`src/rtl/platform_pkg.sv`:
```
// Shared types and constants for the platform table: geometry, entry layout
// and the power-on arrangement of platforms.
package platform_pkg;

  localparam int NUM_PLAT = 16;
  localparam int IDX_W    = $clog2(NUM_PLAT);
  localparam int SCREEN_H = 480;
  localparam int COORD_W  = 10;

  typedef logic [COORD_W-1:0] coord_t;

  typedef struct packed {
    coord_t x;
    coord_t y;
  } plat_t;

  typedef enum logic [1:0] {
    ST_IDLE    = 2'd0,
    ST_SCAN    = 2'd1,
    ST_PUBLISH = 2'd2
  } sched_state_t;

  function automatic coord_t init_x(input int i);
    return coord_t'(40 * i + 20);
  endfunction

  function automatic coord_t init_y(input int i);
    return coord_t'(30 * i + 15);
  endfunction

endpackage

```
`src/rtl/lfsr16.sv`:
```
// Free-running 16-bit Galois LFSR, polynomial x^16+x^14+x^13+x^11+1.
module lfsr16 #(
  parameter logic [15:0] SEED = 16'hACE1
) (
  input  logic        Clk,
  input  logic        Reset_n,
  output logic [15:0] state
);

  // Right-shifting Galois form: feedback taps folded into mask 16'hB400.
  always_ff @(posedge Clk or negedge Reset_n) begin
    if (!Reset_n) begin
      state <= SEED;
    end else begin
      state <= {1'b0, state[15:1]} ^ (state[0] ? 16'hB400 : 16'h0000);
    end
  end

endmodule

```
`src/rtl/platform_scheduler.sv`:
```
// Per-frame platform scroller: scans the working table one entry per clock,
// respawns fallen platforms at the top and publishes the result atomically.
module platform_scheduler
  import platform_pkg::*;
#(
  parameter int          SCROLL_LINE = 200,
  parameter int          MAX_SCROLL  = 16,
  parameter int          X_MARGIN    = 64,
  parameter logic [15:0] LFSR_SEED   = 16'hACE1
) (
  input  logic                      Clk,
  input  logic                      Reset_n,
  input  logic                      frame_clk,
  input  logic                      run,
  input  logic [9:0]                BallY,
  output logic [NUM_PLAT*10-1:0]    PlatX,
  output logic [NUM_PLAT*10-1:0]    PlatY,
  output logic [9:0]                Scroll,
  output logic                      update_done,
  output logic                      busy,
  output logic [15:0]               Score,
  output logic                      overrun
);

  localparam coord_t             SCROLL_LINE_C = coord_t'(SCROLL_LINE);
  localparam coord_t             MAX_SCROLL_C  = coord_t'(MAX_SCROLL);
  localparam coord_t             X_MARGIN_C    = coord_t'(X_MARGIN);
  localparam logic [10:0]        SCREEN_H_C    = 11'(SCREEN_H);
  localparam logic [IDX_W-1:0]   LAST_IDX      = IDX_W'(NUM_PLAT - 1);

  sched_state_t      state_r;
  logic [2:0]        sync_r;
  logic              tick_s;
  logic [IDX_W-1:0]  idx_r;
  coord_t            dy_r;
  coord_t            diff_s;
  coord_t            dy_s;
  logic [10:0]       sum_s;
  coord_t            new_x_s;
  coord_t            new_y_s;
  logic [16:0]       score_sum_s;
  logic [15:0]       lfsr_s;
  logic              unused_lfsr_s;
  plat_t             work_r [NUM_PLAT];
  plat_t             pub_r  [NUM_PLAT];

  lfsr16 #(.SEED(LFSR_SEED)) u_lfsr (
    .Clk     (Clk),
    .Reset_n (Reset_n),
    .state   (lfsr_s)
  );

  assign unused_lfsr_s = ^lfsr_s[15:9];
  assign tick_s        = sync_r[1] & ~sync_r[2];

  // Scroll amount, per-entry shift/respawn and saturating score arithmetic.
  always_comb begin
    diff_s      = SCROLL_LINE_C - BallY;
    dy_s        = 10'd0;
    if (BallY < SCROLL_LINE_C) begin
      dy_s = (diff_s > MAX_SCROLL_C) ? MAX_SCROLL_C : diff_s;
    end else begin
      dy_s = 10'd0;
    end
    sum_s       = {1'b0, work_r[idx_r].y} + {1'b0, dy_r};
    new_x_s     = work_r[idx_r].x;
    new_y_s     = sum_s[9:0];
    if (sum_s >= SCREEN_H_C) begin
      new_y_s = coord_t'(sum_s - SCREEN_H_C);
      new_x_s = X_MARGIN_C + {1'b0, lfsr_s[8:0]};
    end else begin
      new_y_s = sum_s[9:0];
      new_x_s = work_r[idx_r].x;
    end
    score_sum_s = {1'b0, Score} + {7'b0000000, dy_r};
  end

  // Flatten the published table onto the packed output buses.
  always_comb begin
    PlatX = '0;
    PlatY = '0;
    for (int i = 0; i < NUM_PLAT; i++) begin
      PlatX[10*i +: 10] = pub_r[i].x;
      PlatY[10*i +: 10] = pub_r[i].y;
    end
  end

  // Frame-tick synchronizer plus the IDLE/SCAN/PUBLISH sequencer.
  always_ff @(posedge Clk or negedge Reset_n) begin
    if (!Reset_n) begin
      for (int i = 0; i < NUM_PLAT; i++) begin
        work_r[i] <= '{x: init_x(i), y: init_y(i)};
        pub_r[i]  <= '{x: init_x(i), y: init_y(i)};
      end
      state_r     <= ST_IDLE;
      sync_r      <= 3'b000;
      idx_r       <= '0;
      dy_r        <= 10'd0;
      Scroll      <= 10'd0;
      Score       <= 16'd0;
      update_done <= 1'b0;
      busy        <= 1'b0;
      overrun     <= 1'b0;
    end else begin
      sync_r      <= {sync_r[1:0], frame_clk};
      update_done <= 1'b0;
      if (tick_s && (state_r != ST_IDLE)) begin
        overrun <= 1'b1;
      end
      case (state_r)
        ST_IDLE: begin
          if (tick_s && run && (dy_s != 10'd0)) begin
            dy_r    <= dy_s;
            idx_r   <= '0;
            busy    <= 1'b1;
            state_r <= ST_SCAN;
          end
        end
        ST_SCAN: begin
          work_r[idx_r] <= '{x: new_x_s, y: new_y_s};
          idx_r         <= idx_r + {{(IDX_W-1){1'b0}}, 1'b1};
          if (idx_r == LAST_IDX) begin
            state_r <= ST_PUBLISH;
          end
        end
        ST_PUBLISH: begin
          for (int i = 0; i < NUM_PLAT; i++) begin
            pub_r[i] <= work_r[i];
          end
          Scroll      <= dy_r;
          Score       <= score_sum_s[16] ? 16'hFFFF : score_sum_s[15:0];
          update_done <= 1'b1;
          busy        <= 1'b0;
          state_r     <= ST_IDLE;
        end
        default: begin
          busy    <= 1'b0;
          state_r <= ST_IDLE;
        end
      endcase
    end
  end

endmodule

```
`config.mk`:
```
export PLATFORM = ihp-sg13g2
export DESIGN_NAME = platform_scheduler
export DESIGN_NICKNAME = d
export VERILOG_FILES = /design/src/rtl/platform_pkg.sv /design/src/rtl/lfsr16.sv /design/src/rtl/platform_scheduler.sv
export SDC_FILE = /design/constraint.sdc
export NUM_CORES = 1
export LEC_CHECK = 0
export BUFFER_PORTS_ARGS = -buffer_cell sg13g2_buf_2
export CAP_MARGIN = 20
export CORE_ASPECT_RATIO = 2
export CORE_UTILIZATION = 55
export CTS_CLUSTER_SIZE = 7
export DETAILED_ROUTE_END_ITERATION = 6
export PLACE_DENSITY = 0.82
export SLEW_MARGIN = 20
export SYNTH_ARGS = -nofsm -noshare
export SYNTH_HDL_FRONTEND = slang
export SYNTH_SLANG_ARGS = --single-unit
```
`constraint.sdc`:
```
create_clock -name Clk -period 2.7 [get_ports Clk]
set_input_delay 0.27 -clock Clk [delete_from_list [all_inputs] [get_ports Clk]]
set_output_delay 0.27 -clock Clk [all_outputs]
set_load 0.005 [all_outputs]
```
`ihp-sg13g2_excerpts/config.mk`:
```
# Excerpt of ihp-sg13g2/config.mk
# A value set with ?= is a default, which the design's own settings replace.
export DONT_USE_CELLS += \
sg13g2_lgcp_1 \
sg13g2_sighold \
sg13g2_slgcp_1 \
sg13g2_dfrbp_2
export IO_PLACER_V ?= Metal2
export IO_PLACER_H ?= Metal3
export MIN_ROUTING_LAYER    ?= Metal2
export MAX_ROUTING_LAYER    ?= Metal5
```
`ihp-sg13g2_excerpts/tech.lef`:
```
# Excerpt of ihp-sg13g2/lef/sg13g2_tech.lef
LAYER Metal1
  TYPE ROUTING ;
  DIRECTION HORIZONTAL ;
  PITCH 0.42 ;
  WIDTH 0.16 ;
END Metal1
LAYER Metal2
  TYPE ROUTING ;
  DIRECTION VERTICAL ;
  PITCH 0.48 ;
  WIDTH 0.20 ;
END Metal2
LAYER Metal3
  TYPE ROUTING ;
  DIRECTION HORIZONTAL ;
  PITCH 0.42 ;
  WIDTH 0.20 ;
END Metal3
LAYER Metal4
  TYPE ROUTING ;
  DIRECTION VERTICAL ;
  PITCH 0.48 ;
  WIDTH 0.20 ;
END Metal4
LAYER Metal5
  TYPE ROUTING ;
  DIRECTION HORIZONTAL ;
  PITCH 0.42 ;
  WIDTH 0.20 ;
END Metal5
# Excerpt of ihp-sg13g2/lef/sg13g2_stdcell.lef
SITE CoreSite
  CLASS CORE ;
  SIZE 0.48 BY 3.78 ;
END CoreSite
```
`ihp-sg13g2_excerpts/setRC.tcl`:
```
# Excerpt of ihp-sg13g2/setRC.tcl
# Resistance in kohm and capacitance in pF, per um of wire. Final timing uses extracted values instead.
set_layer_rc -layer Metal2 -resistance 2.53519E-03 -capacitance 1.69121E-04
set_layer_rc -layer Metal3 -resistance 1.54329E-03 -capacitance 1.82832E-04
set_layer_rc -layer Metal4 -resistance 6.31424E-04 -capacitance 1.66454E-04
set_layer_rc -layer Metal5 -resistance 6.84051E-04 -capacitance 8.57431E-05
set_wire_rc -signal -resistance 2.07259E-03 -capacitance 1.73072E-04
set_wire_rc -clock -resistance 2.48603E-03 -capacitance 1.44812E-04
```
`ihp-sg13g2_excerpts/cells.lib`:
```
/* An excerpt, not the whole library; the values are those that the flow read. Cells: for some kinds
   of gate, the type with the most total area after synthesis of the first run. It also covers part
   of the worst setup path after layout of the first run. Delay tables are given for some arcs of
   that path, cut to the rows and columns near its slews and loads. Of an arc's conditions, only
   those that set its delay on the path are kept. Further tables are examples, with their first few
   index points only. Everything else is left out. */
/* ihp-sg13g2/lib/sg13g2_stdcell_typ_1p20V_25C.lib */
library (sg13g2_stdcell_typ_1p20V_25C) {
  delay_model : table_lookup;
  capacitive_load_unit (1,pf);
  leakage_power_unit : "1pW";
  time_unit : "1ns";
  voltage_unit : "1V";
  input_threshold_pct_fall : 50;
  input_threshold_pct_rise : 50;
  nom_temperature : 25;
  nom_voltage : 1.2;
  output_threshold_pct_fall : 50;
  output_threshold_pct_rise : 50;
  slew_lower_threshold_pct_fall : 20;
  slew_lower_threshold_pct_rise : 20;
  slew_upper_threshold_pct_fall : 80;
  slew_upper_threshold_pct_rise : 80;
  operating_conditions (sg13g2_stdcell_typ_1p20V_25C) {
    process : 1;
    temperature : 25;
    voltage : 1.2;
  }
  power_lut_template (POWER_7x7ds1) {
    variable_1 : input_transition_time;
    variable_2 : total_output_net_capacitance;
  }
  lu_table_template (TIMING_DELAY_7x7ds1) {
    variable_1 : input_net_transition;
    variable_2 : total_output_net_capacitance;
  }
  power_lut_template (passive_POWER_7x1ds1) {
    variable_1 : input_transition_time;
  }
  cell (sg13g2_a21oi_1) {
    area : 9.072;
    pin (Y) {
      direction : "output";
      function : "!((A1*A2)+B1)";
      timing () {
        related_pin : "B1";
        timing_sense : negative_unate;
        timing_type : combinational;
        when : "(A1 * !A2)";
        cell_rise (TIMING_DELAY_7x7ds1) {
          index_1 ("0.0186, 0.0966");
          index_2 ("0.001, 0.0234, 0.039");
          values ( \
            "0.0442518, 0.177882, 0.26846", \
            "0.0714742, 0.213119, 0.303945" \
          );
        }
      }
    }
    pin (A1) {
      direction : "input";
      capacitance : 0.00301392;
    }
    pin (A2) {
      direction : "input";
      capacitance : 0.00304949;
    }
    pin (B1) {
      direction : "input";
      capacitance : 0.00287829;
    }
  }
  cell (sg13g2_dfrbpq_1) {
    area : 48.9888;
    cell_leakage_power : 510.516;
    pin (Q) {
      direction : "output";
      function : "IQ";
      timing () {
        related_pin : "CLK";
        timing_sense : non_unate;
        timing_type : rising_edge;
        cell_rise (TIMING_DELAY_7x7ds1) {
          index_1 ("0.0186, 0.0966");
          index_2 ("0.001, 0.0234, 0.039");
          values ( \
            "0.156312, 0.221556, 0.264872", \
            "0.193883, 0.259702, 0.303134" \
          );
        }
      }
    }
    pin (CLK) {
      direction : "input";
      capacitance : 0.00276968;
      internal_power () {
        rise_power (passive_POWER_7x1ds1) {
          index_1 ("0.0186, 0.0966");
          values ( \
            "0.0110468, 0.0106605" \
          );
        }
      }
    }
    pin (D) {
      direction : "input";
      capacitance : 0.00141962;
    }
    pin (RESET_B) {
      direction : "input";
      capacitance : 0.00508666;
    }
    ff (IQ,IQN) {
      clear : "RESET_B'";
      clocked_on : "CLK";
      next_state : "D";
    }
  }
  cell (sg13g2_mux2_1) {
    area : 18.144;
    cell_leakage_power : 246.339;
    pin (X) {
      direction : "output";
      function : "(!S*A0)+(S*A1)";
    }
    pin (A0) {
      direction : "input";
      capacitance : 0.00278055;
    }
    pin (A1) {
      direction : "input";
      capacitance : 0.00288461;
    }
    pin (S) {
      direction : "input";
      capacitance : 0.00505031;
    }
  }
  cell (sg13g2_mux4_1) {
    area : 38.1024;
    pin (X) {
      direction : "output";
      function : "(A0*(!S0*!S1))+(A1*(S0*!S1))+(A2*(!S0*S1))+(A3*(S0*S1))";
      timing () {
        related_pin : "A1";
        timing_sense : positive_unate;
        timing_type : combinational;
        cell_rise (TIMING_DELAY_7x7ds1) {
          index_1 ("0.0186, 0.0966");
          index_2 ("0.0234, 0.039");
          values ( \
            "0.212433, 0.257277", \
            "0.248164, 0.293081" \
          );
        }
      }
    }
    pin (A0) {
      direction : "input";
      capacitance : 0.0027824;
    }
    pin (A1) {
      direction : "input";
      capacitance : 0.00275974;
    }
    pin (A2) {
      direction : "input";
      capacitance : 0.00278105;
    }
    pin (A3) {
      direction : "input";
      capacitance : 0.00284281;
    }
    pin (S0) {
      direction : "input";
      capacitance : 0.00824878;
    }
    pin (S1) {
      direction : "input";
      capacitance : 0.00501805;
    }
  }
  cell (sg13g2_nand3_1) {
    area : 9.072;
    pin (Y) {
      direction : "output";
      function : "!(A*B*C)";
      timing () {
        related_pin : "C";
        timing_sense : negative_unate;
        timing_type : combinational;
        cell_fall (TIMING_DELAY_7x7ds1) {
          index_1 ("0.0966, 0.174");
          index_2 ("0.001, 0.0234");
          values ( \
            "0.0828929, 0.223763", \
            "0.099889, 0.250183" \
          );
        }
      }
    }
    pin (A) {
      direction : "input";
      capacitance : 0.00287977;
    }
    pin (B) {
      direction : "input";
      capacitance : 0.00300949;
    }
    pin (C) {
      direction : "input";
      capacitance : 0.00297917;
    }
  }
  cell (sg13g2_nor2b_1) {
    area : 9.072;
    pin (Y) {
      direction : "output";
      function : "!(A+!B_N)";
      timing () {
        related_pin : "A";
        timing_sense : negative_unate;
        timing_type : combinational;
        cell_fall (TIMING_DELAY_7x7ds1) {
          index_1 ("0.0966, 0.174, 0.3294");
          index_2 ("0.001, 0.0234");
          values ( \
            "0.0430792, 0.119788", \
            "0.0544813, 0.15415", \
            "0.0687593, 0.205549" \
          );
        }
      }
    }
    pin (A) {
      direction : "input";
      capacitance : 0.00292348;
    }
    pin (B_N) {
      direction : "input";
      capacitance : 0.00226593;
    }
  }
  cell (sg13g2_o21ai_1) {
    area : 9.072;
    cell_leakage_power : 126.64;
    pin (Y) {
      direction : "output";
      function : "!((A1+A2)*B1)";
      timing () {
        related_pin : "A1";
        timing_sense : negative_unate;
        timing_type : combinational;
        cell_fall (TIMING_DELAY_7x7ds1) {
          index_1 ("0.0186, 0.0966, 0.174");
          index_2 ("0.001, 0.0234");
          values ( \
            "0.0463427, 0.141384", \
            "0.0732122, 0.176555", \
            "0.089886, 0.206298" \
          );
        }
      }
      internal_power () {
        related_pin : "B1";
        rise_power (POWER_7x7ds1) {
          index_1 ("0.0186, 0.0966");
          index_2 ("0.001, 0.0234");
          values ( \
            "0.00172614, 0.00224959", \
            "0.00156982, 0.00200902" \
          );
        }
      }
    }
    pin (A1) {
      direction : "input";
      capacitance : 0.00337155;
    }
    pin (A2) {
      direction : "input";
      capacitance : 0.0033406;
    }
    pin (B1) {
      direction : "input";
      capacitance : 0.00320963;
    }
  }
}
```
# After elaboration in Yosys (flattened, before gate mapping)
# Index checks and enable logic that the tools add are counted.
dict set report totals {
  word_cells 127
  ff_bits 704
}
dict set report op_classes {
  n_bitwise 5
  magnitude_cmp 5
  n_reduce_logical 12
  n_eq_ne 5
  addsub 6
  muxes 20
}
# operator n
set ops {}
lappend ops {{$bwmux W320} 1}
lappend ops {{$bmux W20 S4} 1}
lappend ops {{$demux W20 S4} 1}
lappend ops {{$mux W20} 3}
lappend ops {{$mux W10} 4}
lappend ops {{$mux W16} 2}
lappend ops {{$add A16 B10 Y17} 1}
lappend ops {{$xor A15 B16 Y16} 1}
lappend ops {{$add A10 B10 Y11} 1}
lappend ops {{$ge A11 B9 Y1 const B} 1}
lappend ops {{$add A7 B9 Y10 const A} 1}
lappend ops {{$gt A10 B5 Y1 const B} 1}
lappend ops {{$lt A10 B8 Y1 const B} 1}
lappend ops {{$reduce_bool A10 Y1} 1}
lappend ops {{$sub A10 B9 Y10 const B} 1}
lappend ops {{$sub A8 B10 Y10 const A} 1}
lappend ops {{$pmux W4 S2} 1}
lappend ops {{$reduce_and A2 Y1} 4}
lappend ops {{$ge A5 B5 Y1 const B} 1}
lappend ops {{$lt A5 B1 Y1 const B} 1}
lappend ops {{$not A4 Y5} 1}
lappend ops {{$add A4 B1 Y4 const B} 1}
lappend ops {{$eq A4 B4 Y1 const B} 1}
lappend ops {{$logic_and A1 B1 Y1} 4}
lappend ops {{12 further kinds} 17}

# Depth between registers and ports, before layout
# Gate-level depths: netlist of the first run.
dict set report depth {
  depth_word 8
  mapped_depth 19
  ltp_nobuf 10
}

# Cells and area by module
# A second synthesis of the first run with hierarchy kept.
dict set report hier_totals {
  hier_cells 2583
  hier_area_um2 55006.7
}
# module area_per_inst_um2 n_inst cells_per_inst
set by_module_without_submodules {}
lappend by_module_without_submodules {platform_scheduler 54119.4 1 2553}
lappend by_module_without_submodules {lfsr16 887.2 1 30}

# Least setup slack after synthesis of the first run
# OpenSTA, ideal clock, no wires.
dict set report synth_timing {
  path_kind {reg-to-reg}
  start {reg idx_r[1]}
  end {reg work_r[166] (netlist bit)}
  period_less_slack_ns 2.078
  arrival_time_ns 1.960
  n_path_buf 7
  slack_ns 0.622
  path_stages_with_launch 18
  setup_ns 0.118
  required_ns 2.582
  path_cell_list {dfrbpq_1 -> buf_16 -> buf_16 -> mux2_1 -> mux4_1 -> mux2_1 -> or2_1 -> buf_4 -> a221oi_1 -> buf_4 -> or2_2 -> buf_8 -> a21oi_2 -> o21ai_1 -> a21o_2 -> buf_8 -> buf_16 -> mux2_1}
}
dict set report synth_via {
  elab_chain_cells 8
  elab_cells_between_ends 14
}
# element line
set synth_lines {}
lappend synth_lines {{start, declared} platform_scheduler.sv:34} ;# logic [IDX_W-1:0] idx_r;
lappend synth_lines {{start signal, assigned} platform_scheduler.sv:121} ;# idx_r <= idx_r + {{(IDX_W-1){1'b0}}, 1'b1};
lappend synth_lines {{$not A4 Y5 (not written as such) (*)} {platform_scheduler.sv:65, platform_scheduler.sv:120}}
lappend synth_lines {{$bmux W20 S4} platform_scheduler.sv:65} ;# sum_s = {1'b0, work_r[idx_r].y} + {1'b0, dy_r};
lappend synth_lines {{$mux W20 (2 in a row)} -}
lappend synth_lines {{$add A10 B10 Y11} platform_scheduler.sv:65}
lappend synth_lines {{$sub A10 B9 Y10 / $ge A11 B9 Y1 (equally long branches)} {platform_scheduler.sv:69, platform_scheduler.sv:68}}
lappend synth_lines {{$mux W10} platform_scheduler.sv:68} ;# if (sum_s >= SCREEN_H_C) begin
lappend synth_lines {{$bwmux W320 (*)} platform_scheduler.sv:120} ;# work_r[idx_r] <= '{x: new_x_s, y: new_y_s};
lappend synth_lines {{end signal, assigned by index} platform_scheduler.sv:92} ;# work_r[i] <= '{x: init_x(i), y: init_y(i)};
lappend synth_lines {{end signal, assigned by index} platform_scheduler.sv:120}
lappend synth_lines {{end, declared} platform_scheduler.sv:44} ;# plat_t work_r [NUM_PLAT];
# Every way passes the cells marked *; elsewhere a longest branch is shown, timed or not. The select of a mux whose other input is x is not followed.
# A chain may end at the register's enable or synchronous reset.

# Worst setup path in the final report of the first run
dict set report layout_timing {
  start {reg idx_r[0]}
  end {reg work_r[171] (netlist bit)}
}
dict set report layout_via {
  elab_chain_cells 8
  elab_cells_between_ends 13
}
# element line
set layout_lines {}
lappend layout_lines {{$not A4 Y5 (not written as such) (*)} {platform_scheduler.sv:65, platform_scheduler.sv:73, platform_scheduler.sv:120}}
lappend layout_lines {{$bmux W20 S4} {platform_scheduler.sv:65, platform_scheduler.sv:73}}
lappend layout_lines {{$mux W20 (not written as such) (2 in a row)} platform_scheduler.sv:73} ;# new_x_s = work_r[idx_r].x;
lappend layout_lines {{$add A10 B10 Y11} platform_scheduler.sv:65}
lappend layout_lines {{$ge A11 B9 Y1} platform_scheduler.sv:68}
lappend layout_lines {{$mux W10} platform_scheduler.sv:68}
lappend layout_lines {{$bwmux W320 (*)} platform_scheduler.sv:120}
# Marks and branches as above.

# The excerpt's cells in the synthesized netlist of the first run
# cell_type n area_um2
set synth_cells_by_type {}
lappend synth_cells_by_type {dfrbpq_1 694 33998.2}
lappend synth_cells_by_type {o21ai_1 486 4409.0}
lappend synth_cells_by_type {mux2_1 201 3646.9}
lappend synth_cells_by_type {mux4_1 91 3467.3}
lappend synth_cells_by_type {a21oi_1 63 571.5}
lappend synth_cells_by_type {nor2b_1 14 127.0}
lappend synth_cells_by_type {nand3_1 7 63.5}
lappend synth_cells_by_type {{types not in the excerpt (28)} 1168 9260.4}
lappend synth_cells_by_type {{all cells} 2724 55544.0}

# Worst setup path after layout of the first run, arc by arc
# With extracted wires. A load is pins plus wire; the timer also models wire resistance, so a delay can differ from the table's value at that load.
dict set report layout_launch {
  path_kind {reg-to-reg}
  launch_clk_at_ns 0.3366
}
# cell_type arc edges wire_delay_in_ns input_transition_ns load_pF cell_delay_ns out_arrival_ns
set layout_path_arcs {}
lappend layout_path_arcs {dfrbpq_1 {CLK -> Q} {rise -> rise} 0.0000 0.0248 0.0266 0.2332 0.5698}
lappend layout_path_arcs {buf_8 {A -> X} {rise -> rise} 0.0004 0.1137 0.1073 0.1375 0.7078}
lappend layout_path_arcs {buf_1 {A -> X} {rise -> rise} 0.0010 0.0682 0.0579 0.2317 0.9404}
lappend layout_path_arcs {buf_2 {A -> X} {rise -> rise} 0.0005 0.2402 0.0630 0.2294 1.1703}
lappend layout_path_arcs {mux4_1 {S1 -> X} {rise -> rise} 0.0010 0.1358 0.0132 0.1574 1.3286}
lappend layout_path_arcs {mux4_1 {A1 -> X} {rise -> rise} 0.0003 0.0758 0.0266 0.2477 1.5767}
lappend layout_path_arcs {nand3_1 {C -> Y} {rise -> fall} 0.0004 0.1258 0.0129 0.1661 1.7432}
lappend layout_path_arcs {nor3_1 {C -> Y} {fall -> rise} 0.0003 0.1365 0.0051 0.1276 1.8711}
lappend layout_path_arcs {o21ai_1 {B1 -> Y} {rise -> fall} 0.0000 0.1164 0.0039 0.0695 1.9406}
lappend layout_path_arcs {nand4_1 {B -> Y} {fall -> rise} 0.0000 0.0552 0.0043 0.0551 1.9958}
lappend layout_path_arcs {buf_2 {A -> X} {rise -> rise} 0.0000 0.0477 0.0412 0.1310 2.1268}
lappend layout_path_arcs {buf_2 {A -> X} {rise -> rise} 0.0020 0.0932 0.0450 0.1594 2.2883}
lappend layout_path_arcs {nor2b_1 {A -> Y} {rise -> fall} 0.0017 0.1010 0.0069 0.0642 2.3541}
lappend layout_path_arcs {a21oi_1 {B1 -> Y} {fall -> rise} 0.0001 0.0425 0.0146 0.1352 2.4894}
lappend layout_path_arcs {buf_4 {A -> X} {rise -> rise} 0.0003 0.1448 0.0413 0.1649 2.6546}
lappend layout_path_arcs {o21ai_1 {A1 -> Y} {rise -> fall} 0.0004 0.0597 0.0144 0.1196 2.7746}
dict set report layout_path_end {
  arrival_time_ns 2.7750
  required_ns 2.8957
  slack_ns 0.1208
}

==> key figures, run 1 <==
Timing
  – Clk_skew: 8.03 ps
  – Minimum clock period: 2580 ps
  – Slew Viols, Final: 0
  – RSZ-0062 raised after global routing: yes
  – Slew HR: 79.3%
  – Worst-case hold slack: 164 ps
  – Max-fanout violation count: 1
  – Final hold violation count: 0
  – Fin crit share: 95.5%
  – Final Setup Violations: 0
  – Worst-Margin Slew: 518 ps
  – Max Fclk: 388 MHz

Global routing
  – Antenna violations before repair: 0
  – Largest net degree at the start of global routing: 17
  – Tot GR Track Use: 12.5%
  – Vias in the first global route: 23000
  – Grt total ovfl: 0
  – First-pass GRT wire length: 182 mm

Worst setup path
  – R2R depth: 15
  – Crit path kind: reg2reg
  – CP max stage cell: mux4_1
  – R2r startpoint: idx_r[0]$_DFFE_PN0P_
  – Startpoint Class: flip-flop
  – Launch point of the worst path: idx_r[0]$_DFFE_PN0P_
  – CP delay by family, top: buffers and inverters
  – CP max stage delay: 250 ps
  – Worst R2R Setup Slack: 120 ps
  – Worst Path Buf+Inv: 6
  – Worst-path fanout max: 8
  – Worst setup EP type: flip-flop
  – Critical Path RT: 2900 ps
  – Worst r2r dst: work_r[171]$_DFFE_PN0P_
  – Most frequent CP cell: buf_2
  – Worst path cell trace: buf_8, buf_1, buf_2, mux4_1, mux4_1, nand3_1, nor3_1, o21ai_1, nand4_1, buf_2, buf_2, nor2b_1, a21oi_1, buf_4, o21ai_1
  – Worst EP arrival: 2770 ps

Finish
  – Share of post-route cells with drive strength above 1: 16.6%
  – Nets: 3376
  – Number of diodes: 0
  – Layout area overhead: 17.9%
  – Finished layout cell area: 65500 um2
  – Non-Filler Instances: 3374

Routing
  – Metal4 wire len: 7.86 mm
  – Total Wirelength: 123 mm
  – Detailed Route Iter0 Violations: 1676
  – Vias: 22900
  – Wl on Metal2: 62.1 mm
  – Wire per inst: 36.4 um
  – Routed vias/inst: 6.78
  – DRT Pass-1 Iters: 5
  – Metal3 routed WL: 52.7 mm
  – Antenna Nets Post-Route: 0
  – Drt drc: 0

Pwr
  – VDD IR max: 12200 uV
  – Clk pwr share: 29.2%
  – Net Switching: 8530 uW
  – Combinational Power Share: 21.3%
  – Leak: 2.70 uW
  – P_int: 26300 uW
  – Power per cell area: 532 nW/um2
  – Sw Share: 24.5%
  – Flop pwr share: 49.5%

Placed design
  – Routability cong.: 0.553
  – PortBufs: 357
  – Post-DP Area: 59500 um2
  – Dpl hpwl: 94.1 mm
  – DP Cell Count: 3240

Clock tree
  – Clk Latency, worst-skew pair: 340 ps
  – Clock Root Buffer: buf_16
  – H-tree Lvls: 4
  – CTS max path bufs: 3
  – Clock Sinks: 694
  – CTS clk-pin slew, worst paths: 20 ps
  – CTS Buf Count: 117
  – CTS tree: built

Synth
  – Mean Syn Cell Area: 20.4 um2
  – Library cells used by synthesis: 35
  – YS warnings: 1
  – Post-synth top area share: 61.2%
  – Syn Inst Count: 2724
  – Most used DFF post-synth: dfrbpq_1
  – Largest area contributor in the netlist: dfrbpq_1
  – Synthesized cell area: 55500 um2
  – Synth top area cells: dfrbpq_1 (61%), o21ai_1 (7.9%), mux2_1 (6.6%), nand2_1 (6.4%), mux4_1 (6.2%)
  – Most common cell in the netlist: dfrbpq_1
  – Synth Register Bits: 694
  – Top post-synthesis cells by count: dfrbpq_1 (694), nand2_1 (489), o21ai_1 (486), inv_1 (242), mux2_1 (201)
  – Sequential fraction of the synthesis area: 61.2%

Flow run
  – Max-Cap Viols: 0

Floorplanning
  – Rows: 118
  – Initial Util: 55.6%
  – Core footprint: 100000 um2
  – Die Ht: 484 um
  – Io pins: 363
  – Tap Count: 0
  – Die area: 126000 um2
  – Die X: 260 um

Hold path
  – Worst Hold End: dy_r[0]$_DFFE_PN0P_
  – Worst Min Path Start: BallY[0]
  – Cell count of the worst hold path: 3
  – Hold Path Class: in2reg

Status
  – Status: finished with violations
  – Violations in the final reports: fanout limit
[layout make-up]
cell class | instances | area, um2
Clock buffer | 130 | 5900
Clock inverter | 1 | 5.44
Fill cell | 4315 | 34500
Inverter | 242 | 1320
Multi-Input combinational cell | 1541 | 17700
Sequential cell | 694 | 34000
Tie cell | 5 | 36.3
Timing Repair Buffer | 761 | 6460
[logic make-up (layout without fill, tap and decap cells)]
logic type / count (synthesis) / after routing / share of synthesized area [%]
flip-flops: 694 / 694 / 61.2
AND/OR/NAND/NOR: 643 / 643 / 8.79
AO/OA/AOI/OAI: 581 / 581 / 9.69
buffers and inverters: 488 / 1134 / 6.83
multiplexers: 292 / 292 / 12.8
XOR/XNOR: 25 / 25 / 0.653
other: 1 / 5 / 0.0131
[per-layer routing]
layer / track usage, % / vias up / share of wire (%)
Metal1: - / 11000 / -
Metal2: 31.5 / 10900 / 51
Metal3: 18.8 / 947 / 43
Metal4: 1.16 / 9 / 6.4
Metal5: 0 / - / 0.063
[worst reg2reg max path, delay by kind of cell, from the launching register on]
| kind | cells | stage delay [ps] |
|---|---|---|
| simple gates | 4 | 430 |
| flops | 1 | 230 |
| buf+inv | 6 | 1060 |
| compound gates | 3 | 330 |
| mux | 2 | 410 |
[power by group through the flow]
stage                     Combinational (uW)  Clock (uW)  Sequential, uW
after floorplan                         5820           0           16800
after CTS                               7300       10200           17200
after detailed placement                7140           0           17300
after global routing                    8040       10500           17400
final                                   7420       10200           17300
after global placement                  6800           0           17300
[worst max-delay path by stage]
| stage | end | cells after the start |
|---|---|---|
| final | work_r[171]$_DFFE_PN0P_ | 15 |
| after global routing | work_r[192]$_DFFE_PN1P_ | 16 |
| after CTS | work_r[171]$_DFFE_PN0P_ | 14 |
| after detailed placement | work_r[251]$_DFFE_PN0P_ | 12 |
| after global placement | work_r[198]$_DFFE_PN1P_ | 14 |
| after floorplan | work_r[166]$_DFFE_PN1P_ | 17 |
[cell usage in the layout (no fill, tap or decap)]
master,n
nor2_1,67
nor2b_1,14
and2_1,19
nand2_2,2
buf_8,9
dfrbpq_2,1
buf_16,130
a221oi_1,2
or3_1,2
a22oi_1,7
or2_1,4
nand4_1,8
buf_2,407
a21o_1,19
and3_1,3
xnor2_1,18
a21oi_1,63
nor3_1,12
nand3b_1,1
and4_1,3
o21ai_1,486
inv_1,243
buf_4,6
a21o_2,2
a21oi_2,2
nand2_1,488
dlygate4sd3_1,1
nand3_1,7
mux4_1,91
nor2_2,1
mux2_1,201
dfrbpq_1,693
or2_2,1
xor2_1,7
tielo,5
nand2b_1,11
buf_1,338
[registers in the layout (all words and copies together), names as in the netlist, 3 cells and up]
signal        flops
PlatX           160
PlatY           160
Score            16
Scroll            5
dy_r              5
idx_r             4
sync_r            3
u_lfsr.state     16
work_r          320
[repair_timing]
action | in CTS | in global routing
pin swaps | 0 | 3
hold buffers | 1 | 0
setup buffers | 1 | 1
gates resized for setup | 6 | 13
cloned | 0 | 0
endpoints found under the setup margin | 52 | 144
hold endpoints to repair | 1 | 0
[metrics by stage]
stage / total power [uW] / setup WS [ps] / setup TNS (ps) / utilization [%]
detailed placement: 24500 / -89.6 / -1370 / 59.5
global placement: 24100 / 5.99 / 0 / 59.5
floorplan: 22700 / 622 / 0 / -
finish: 34900 / 121 / 0 / 65.5
global route: 36000 / -17.9 / -38.4 / 65.5
CTS: 34700 / 11.8 / 0 / 65.4
Power figures use the tool's default switching activity.
==> run 2, diff against run 1 <==
--- a/config.mk
+++ b/config.mk
@@ -12,6 +12,7 @@
 export CTS_CLUSTER_SIZE = 7
 export DETAILED_ROUTE_END_ITERATION = 6
 export PLACE_DENSITY = 0.82
+export RECOVER_POWER = 25
 export SLEW_MARGIN = 20
 export SYNTH_ARGS = -nofsm -noshare
 export SYNTH_HDL_FRONTEND = slang
==> run 2 against run 1 <==
Compared with the run above:
- the run still ends with fanout limit unresolved
- first-iteration DRC count grew 0.95%
- utilization is essentially flat
- clock power is essentially flat
- sequential power is essentially flat
- cell count is the same
- critical path depth is the same
- via count grew 0.56%
- sequential share of layout area is essentially flat
- worst setup slack gained 1.7 ps
- clock skew grew 0.92 ps
- wire length is essentially flat
- largest cell class unchanged
- largest power group unchanged
==> key figures, run 2 (same netlist as run 1, synthesis figures left out) <==
Worst setup path
  – Worst R2R Setup Slack: 120 ps
  – Worst setup EP type: flip-flop
  – Worst EP arrival: 2750 ps
  – Crit path kind: reg2reg
  – Worst r2r dst: work_r[171]$_DFFE_PN0P_
  – Worst-path fanout max: 8
  – Critical Path RT: 2880 ps
  – R2R depth: 15
  – R2r startpoint: idx_r[0]$_DFFE_PN0P_
  – Startpoint Class: flip-flop

Timing
  – Minimum clock period: 2580 ps
  – Final Setup Violations: 0
  – Final WS setup: 122 ps
  – Slew HR: 80.1%
  – Fin crit share: 95.5%
  – Clk_skew: 8.95 ps
  – Slew Viols, Final: 0
  – Worst-Margin Slew: 499 ps
  – Fin Setup TNS: 0 ps
  – Final hold violation count: 0
  – RSZ-0062 raised after global routing: yes
  – Max-fanout violation count: 1
  – Worst-case hold slack: 163 ps
  – Max Fclk: 388 MHz

Placed design
  – Post-place setup slack: -89.6 ps
  – Routability cong.: 0.553
  – PortBufs: 357
  – Dpl hpwl: 94.1 mm
  – DP Cell Count: 3240

Floorplanning
  – Die X: 260 um
  – Core footprint: 100000 um2
  – Tap Count: 0
  – Die area: 126000 um2
  – Initial Util: 55.6%
  – Io pins: 363
  – Rows: 118
  – Die Ht: 484 um

Routing
  – Metal4 wire len: 8.44 mm
  – Uppermost layer routed: Metal5
  – Vias: 23000
  – Metal3 routed WL: 52.6 mm
  – Total Wirelength: 123 mm
  – Wire per inst: 36.4 um
  – Drt drc: 0
  – Antenna Nets Post-Route: 0
  – DRT Pass-1 Iters: 5
  – Wl on Metal2: 61.5 mm
  – Routed vias/inst: 6.82
  – Detailed Route Iter0 Violations: 1692

Pwr
  – VDD IR max: 12200 uV
  – Combinational Power Share: 21.3%
  – Flop pwr share: 49.5%
  – Net Switching: 8510 uW
  – Leak: 2.70 uW
  – Clk pwr share: 29.2%
  – P_int: 26300 uW
  – Power per cell area: 533 nW/um2
  – Sw Share: 24.4%

Clock tree
  – CTS max path bufs: 3
  – CTS tree: built
  – CTS Buf Count: 117
  – Clock Sinks: 694
  – Clock Root Buffer: buf_16
  – CTS clk-pin slew, worst paths: 20 ps
  – H-tree Lvls: 4
  – Clk Latency, worst-skew pair: 340 ps

Finish
  – Most flops, register: work_r
  – Layout area overhead: 17.8%
  – Non-Filler Instances: 3374
  – Largest register FFs: 320
  – Filler cell count: 4324
  – Commonest non-fill, non-tap cell in the layout: dfrbpq_1
  – Share of post-route cells with drive strength above 1: 16.4%
  – Nets: 3376
  – Commonest non-fill, non-tap cells in the layout: dfrbpq_1 (693), nand2_1 (488), o21ai_1 (486), buf_2 (400), buf_1 (347)
  – Number of diodes: 0

Global routing
  – Grt total ovfl: 0
  – Tot GR Track Use: 12.5%
  – Vias in the first global route: 23000
  – First-pass GRT wire length: 182 mm
  – Antenna violations before repair: 0
  – Largest net degree at the start of global routing: 17

Hold path
  – Cell count of the worst hold path: 3
  – Worst Min Path Start: BallY[0]
  – Worst Hold End: dy_r[0]$_DFFE_PN0P_
  – Hold Path Class: in2reg

Status
  – Violations in the final reports: fanout limit
  – Status: finished with violations

Flow run
  – Max-Cap Viols: 0
run 2: layer usage:
metal   vias up  global-route usage [%]
Metal4       19                    1.16
Metal2    11000                    31.5
Metal3      981                    18.8
Metal1    11000                       -
Metal5        -                       0
run 2: power groups by stage:
stage,Sequential (uW),Combinational (uW),Clock [uW]
finish,17300,7410,10200
global route,17400,8030,10500
CTS,17200,7300,10200
detailed placement,17300,7140,0
global placement,17300,6800,0
floorplan,16800,5820,0
run 2: worst max-delay path by stage:
stage	start	endpoint	slack [ps]	cells past startpoint
5_1_grt	idx_r[0]$_DFFE_PN0P_	work_r[192]$_DFFE_PN1P_	-20	16
2_1_floorplan	idx_r[1]$_DFFE_PN0P_	work_r[166]$_DFFE_PN1P_	620	17
3_5_place_dp	idx_r[1]$_DFFE_PN0P_	work_r[251]$_DFFE_PN0P_	-90	12
3_3_place_gp	idx_r[1]$_DFFE_PN0P_	work_r[198]$_DFFE_PN1P_	6	14
6_report	idx_r[0]$_DFFE_PN0P_	work_r[171]$_DFFE_PN0P_	120	15
4_1_cts	idx_r[1]$_DFFE_PN0P_	work_r[171]$_DFFE_PN0P_	10	14
run 2: cell type report:
type / count / area, um2 / area share, %
clock buffer: 130 / 5900 / 9.01
clock inverter: 1 / 5.44 / 0.00832
inverter: 242 / 1320 / 2.01
multi-input combinational: 1541 / 17700 / 27.1
sequential: 694 / 34000 / 52.0
tie: 5 / 36.3 / 0.0555
timing repair buffer: 761 / 6420 / 9.81
run 2: critical path: stages, from the launching register on:
cell and delay (ps):
dfrbpq_1 230, buf_8 140, buf_1 230, buf_2 230
mux4_1 210, mux4_1 270, nand3_1 100, nor3_1 50
o21ai_1 60, nand4_1 130, buf_2 140, buf_2 150
nor2b_1 90, a21oi_1 80, buf_4 130, o21ai_1 170
run 2: repair_timing:
action                                 CTS  global route
endpoints found under the hold margin    1             0
setup endpoints to repair               52           144
hold buffers                             1             0
setup buffers                            1             1
pin swaps                                0             3
gates resized for setup                  6            13
run 2: metrics by stage:
stage | util (%) | instance area, um2 | power (uW)
after floorplan | - | 55600 | 22700
after global placement | 59.5 | 59500 | 24100
after detailed placement | 59.5 | 59500 | 24500
after CTS | 65.4 | 65400 | 34700
after global routing | 65.4 | 65400 | 36000
final | 65.4 | 65400 | 34800
==> run 3, diff against run 2 <==
--- a/config.mk
+++ b/config.mk
@@ -8,10 +8,11 @@
 export BUFFER_PORTS_ARGS = -buffer_cell sg13g2_buf_2
 export CAP_MARGIN = 20
 export CORE_ASPECT_RATIO = 2
-export CORE_UTILIZATION = 55
+export CORE_UTILIZATION = 50
+export CTS_CLUSTER_DIAMETER = 80
 export CTS_CLUSTER_SIZE = 7
 export DETAILED_ROUTE_END_ITERATION = 6
-export PLACE_DENSITY = 0.82
+export PLACE_DENSITY = 0.75
 export RECOVER_POWER = 25
 export SLEW_MARGIN = 20
 export SYNTH_ARGS = -nofsm -noshare
==> run 3 against run 2 <==
Compared with the run above:
- the flow still finishes with violations (fanout limit)
- sequential share of layout area down 0.11 points
- register-to-register slack got worse by 50 ps
- clock skew up 6.7 ps
- wire length is 0.48% higher
- maximum frequency fell by 1.8%
- cell count is essentially flat
==> key figures, run 3 (same netlist as run 1, synthesis figures left out) <==
Hold path
  – Hold Path Class: in2reg

Placed design
  – Dpl hpwl: 96.9 mm
  – PortBufs: 357
  – DP Cell Count: 3242
  – Routability cong.: 0.531

Finish
  – Commonest non-fill, non-tap cells in the layout: dfrbpq_1 (694), nand2_1 (489), o21ai_1 (486), buf_2 (379), buf_1 (354)
  – Most flops, register: work_r
  – Nets: 3378
  – Share of post-route cells with drive strength above 1: 16.1%
  – Layout area overhead: 18.0%
  – Non-Filler Instances: 3376
  – Commonest non-fill, non-tap cell in the layout: dfrbpq_1
  – Largest register FFs: 320
  – Number of diodes: 0

Worst setup path
  – Critical Path RT: 2900 ps
  – Worst-path fanout max: 8
  – Crit path kind: reg2reg
  – Worst EP arrival: 2830 ps
  – Worst setup EP type: flip-flop
  – Startpoint Class: flip-flop

Routing
  – Drt drc: 0
  – Routed vias/inst: 6.65
  – Detailed Route Iter0 Violations: 1335
  – Total Wirelength: 123 mm
  – Vias: 22400
  – Wire per inst: 36.5 um
  – DRT Pass-1 Iters: 5
  – Antenna Nets Post-Route: 0

Pwr
  – Leak: 3.31 uW
  – Clk pwr share: 29.0%
  – Net Switching: 8550 uW
  – Sw Share: 24.3%
  – Combinational Power Share: 21.9%
  – Flop pwr share: 49.1%
  – Power per cell area: 536 nW/um2
  – P_int: 26600 uW
  – VDD IR max: 12300 uV

Flow run
  – Max-Cap Viols: 0

Clock tree
  – CTS Buf Count: 117
  – Clock Sinks: 694
  – Clk Latency, worst-skew pair: 350 ps
  – H-tree Lvls: 4
  – CTS max path bufs: 3
  – Clock Root Buffer: buf_16
  – CTS clk-pin slew, worst paths: 20 ps
  – CTS tree: built

Timing
  – Max-fanout violation count: 1
  – Worst-case hold slack: 161 ps
  – Slew HR: 78.4%
  – Final Setup Violations: 0
  – Max Fclk: 381 MHz
  – Slew Viols, Final: 0
  – Minimum clock period: 2630 ps
  – Clk_skew: 15.7 ps
  – Fin crit share: 97.3%
  – Final hold violation count: 0
  – Worst-Margin Slew: 542 ps

Global routing
  – Largest net degree at the start of global routing: 17
  – Vias in the first global route: 22600
  – Antenna violations before repair: 1
  – First-pass GRT wire length: 181 mm
  – Tot GR Track Use: 11.5%
  – Grt total ovfl: 0

Status
  – Status: finished with violations
  – Violations in the final reports: fanout limit

Floorplanning
  – Die X: 271 um
  – Die Ht: 506 um
  – Io pins: 363
  – Rows: 124
  – Die area: 137000 um2
  – Core footprint: 110000 um2
  – Tap Count: 0
  – Initial Util: 50.4%
-- run 3: changes by cell type in the layout (fill, tap and decap cells not counted), sizes merged --
| cell | before | now |
|---|---|---|
| buf | 890 | 892 |
-- run 3: worst max-delay path: stages (launching register included) --
cell	delay, ps
dfrbpq_1	200
buf_2	150
buf_2	140
buf_2	140
a21oi_1	110
mux4_1	240
a22oi_1	130
a221oi_1	150
buf_2	160
o21ai_1	130
nand4_1	180
buf_8	130
buf_2	90
o21ai_1	60
o21ai_1	140
buf_1	120
buf_8	100
o21ai_1	90
-- run 3: power groups by stage --
stage          sequential (uW)  combinational, uW  clock, uW
2_1_floorplan            16800               5820          0
3_3_place_gp             17300               7260          0
3_5_place_dp             17400               7550          0
4_1_cts                  17300               7650      10200
5_1_grt                  17400               8360      10600
6_report                 17300               7680      10200
-- run 3: worst paths after layout --
path                                      startpoint  depth (start not counted)                endpoint  slack [ps]
worst max register to register  idx_r[1]$_DFFE_PN0P_                         17  work_r[18]$_DFFE_PN0P_          70
max in group asynchronous                    Reset_n                          6    PlatY[3]$_DFFE_PN1P_         950
min in group asynchronous                    Reset_n                          2  PlatY[106]$_DFFE_PN0P_         550
worst min-delay path                        BallY[0]                          3     dy_r[0]$_DFFE_PN0P_         160
worst max-delay path            idx_r[1]$_DFFE_PN0P_                         17  work_r[18]$_DFFE_PN0P_          70
worst min register to register   sync_r[0]$_DFF_PN0_                          0     sync_r[1]$_DFF_PN0_         200
-- run 3: metal layers --
| layer | track usage [%] | wire [um] | share of wire (%) |
|---|---|---|---|
| Metal5 | 0 | 63 | 0.051 |
| Metal4 | 0.759 | 5560 | 4.5 |
| Metal3 | 17.8 | 54000 | 44 |
| Metal2 | 28.3 | 63700 | 52 |
-- run 3: per-stage QoR --
stage          utilization, %  power (uW)  TNS (ps)  setup WS (ps)  area [um2]
2_1_floorplan               -       22700         0            622       55600
3_3_place_gp             54.1       24600         0            128       59700
3_5_place_dp             54.1       24900         0           74.6       59700
4_1_cts                  59.5       35100         0           12.3       65600
5_1_grt                  59.5       36300     -41.4          -24.8       65600
6_report                 59.5       35100         0           74.0       65600
-- run 3: area by class of cell --
class | count | area, um2
fill | 5275 | 44700
sequential | 694 | 34000
multi-input combinational | 1541 | 17700
timing repair buffer | 763 | 6560
clock buffer | 130 | 5900
inverter | 242 | 1320
tie | 5 | 36.3
clock inverter | 1 | 5.44
-- run 3: timing repair --
item / in CTS / in global routing
hold buffers: 1 / 0
endpoints found under the hold margin: 1 / 0
gates resized for setup: 0 / 5
setup buffers: 0 / 2
endpoints found under the setup margin: 0 / 106
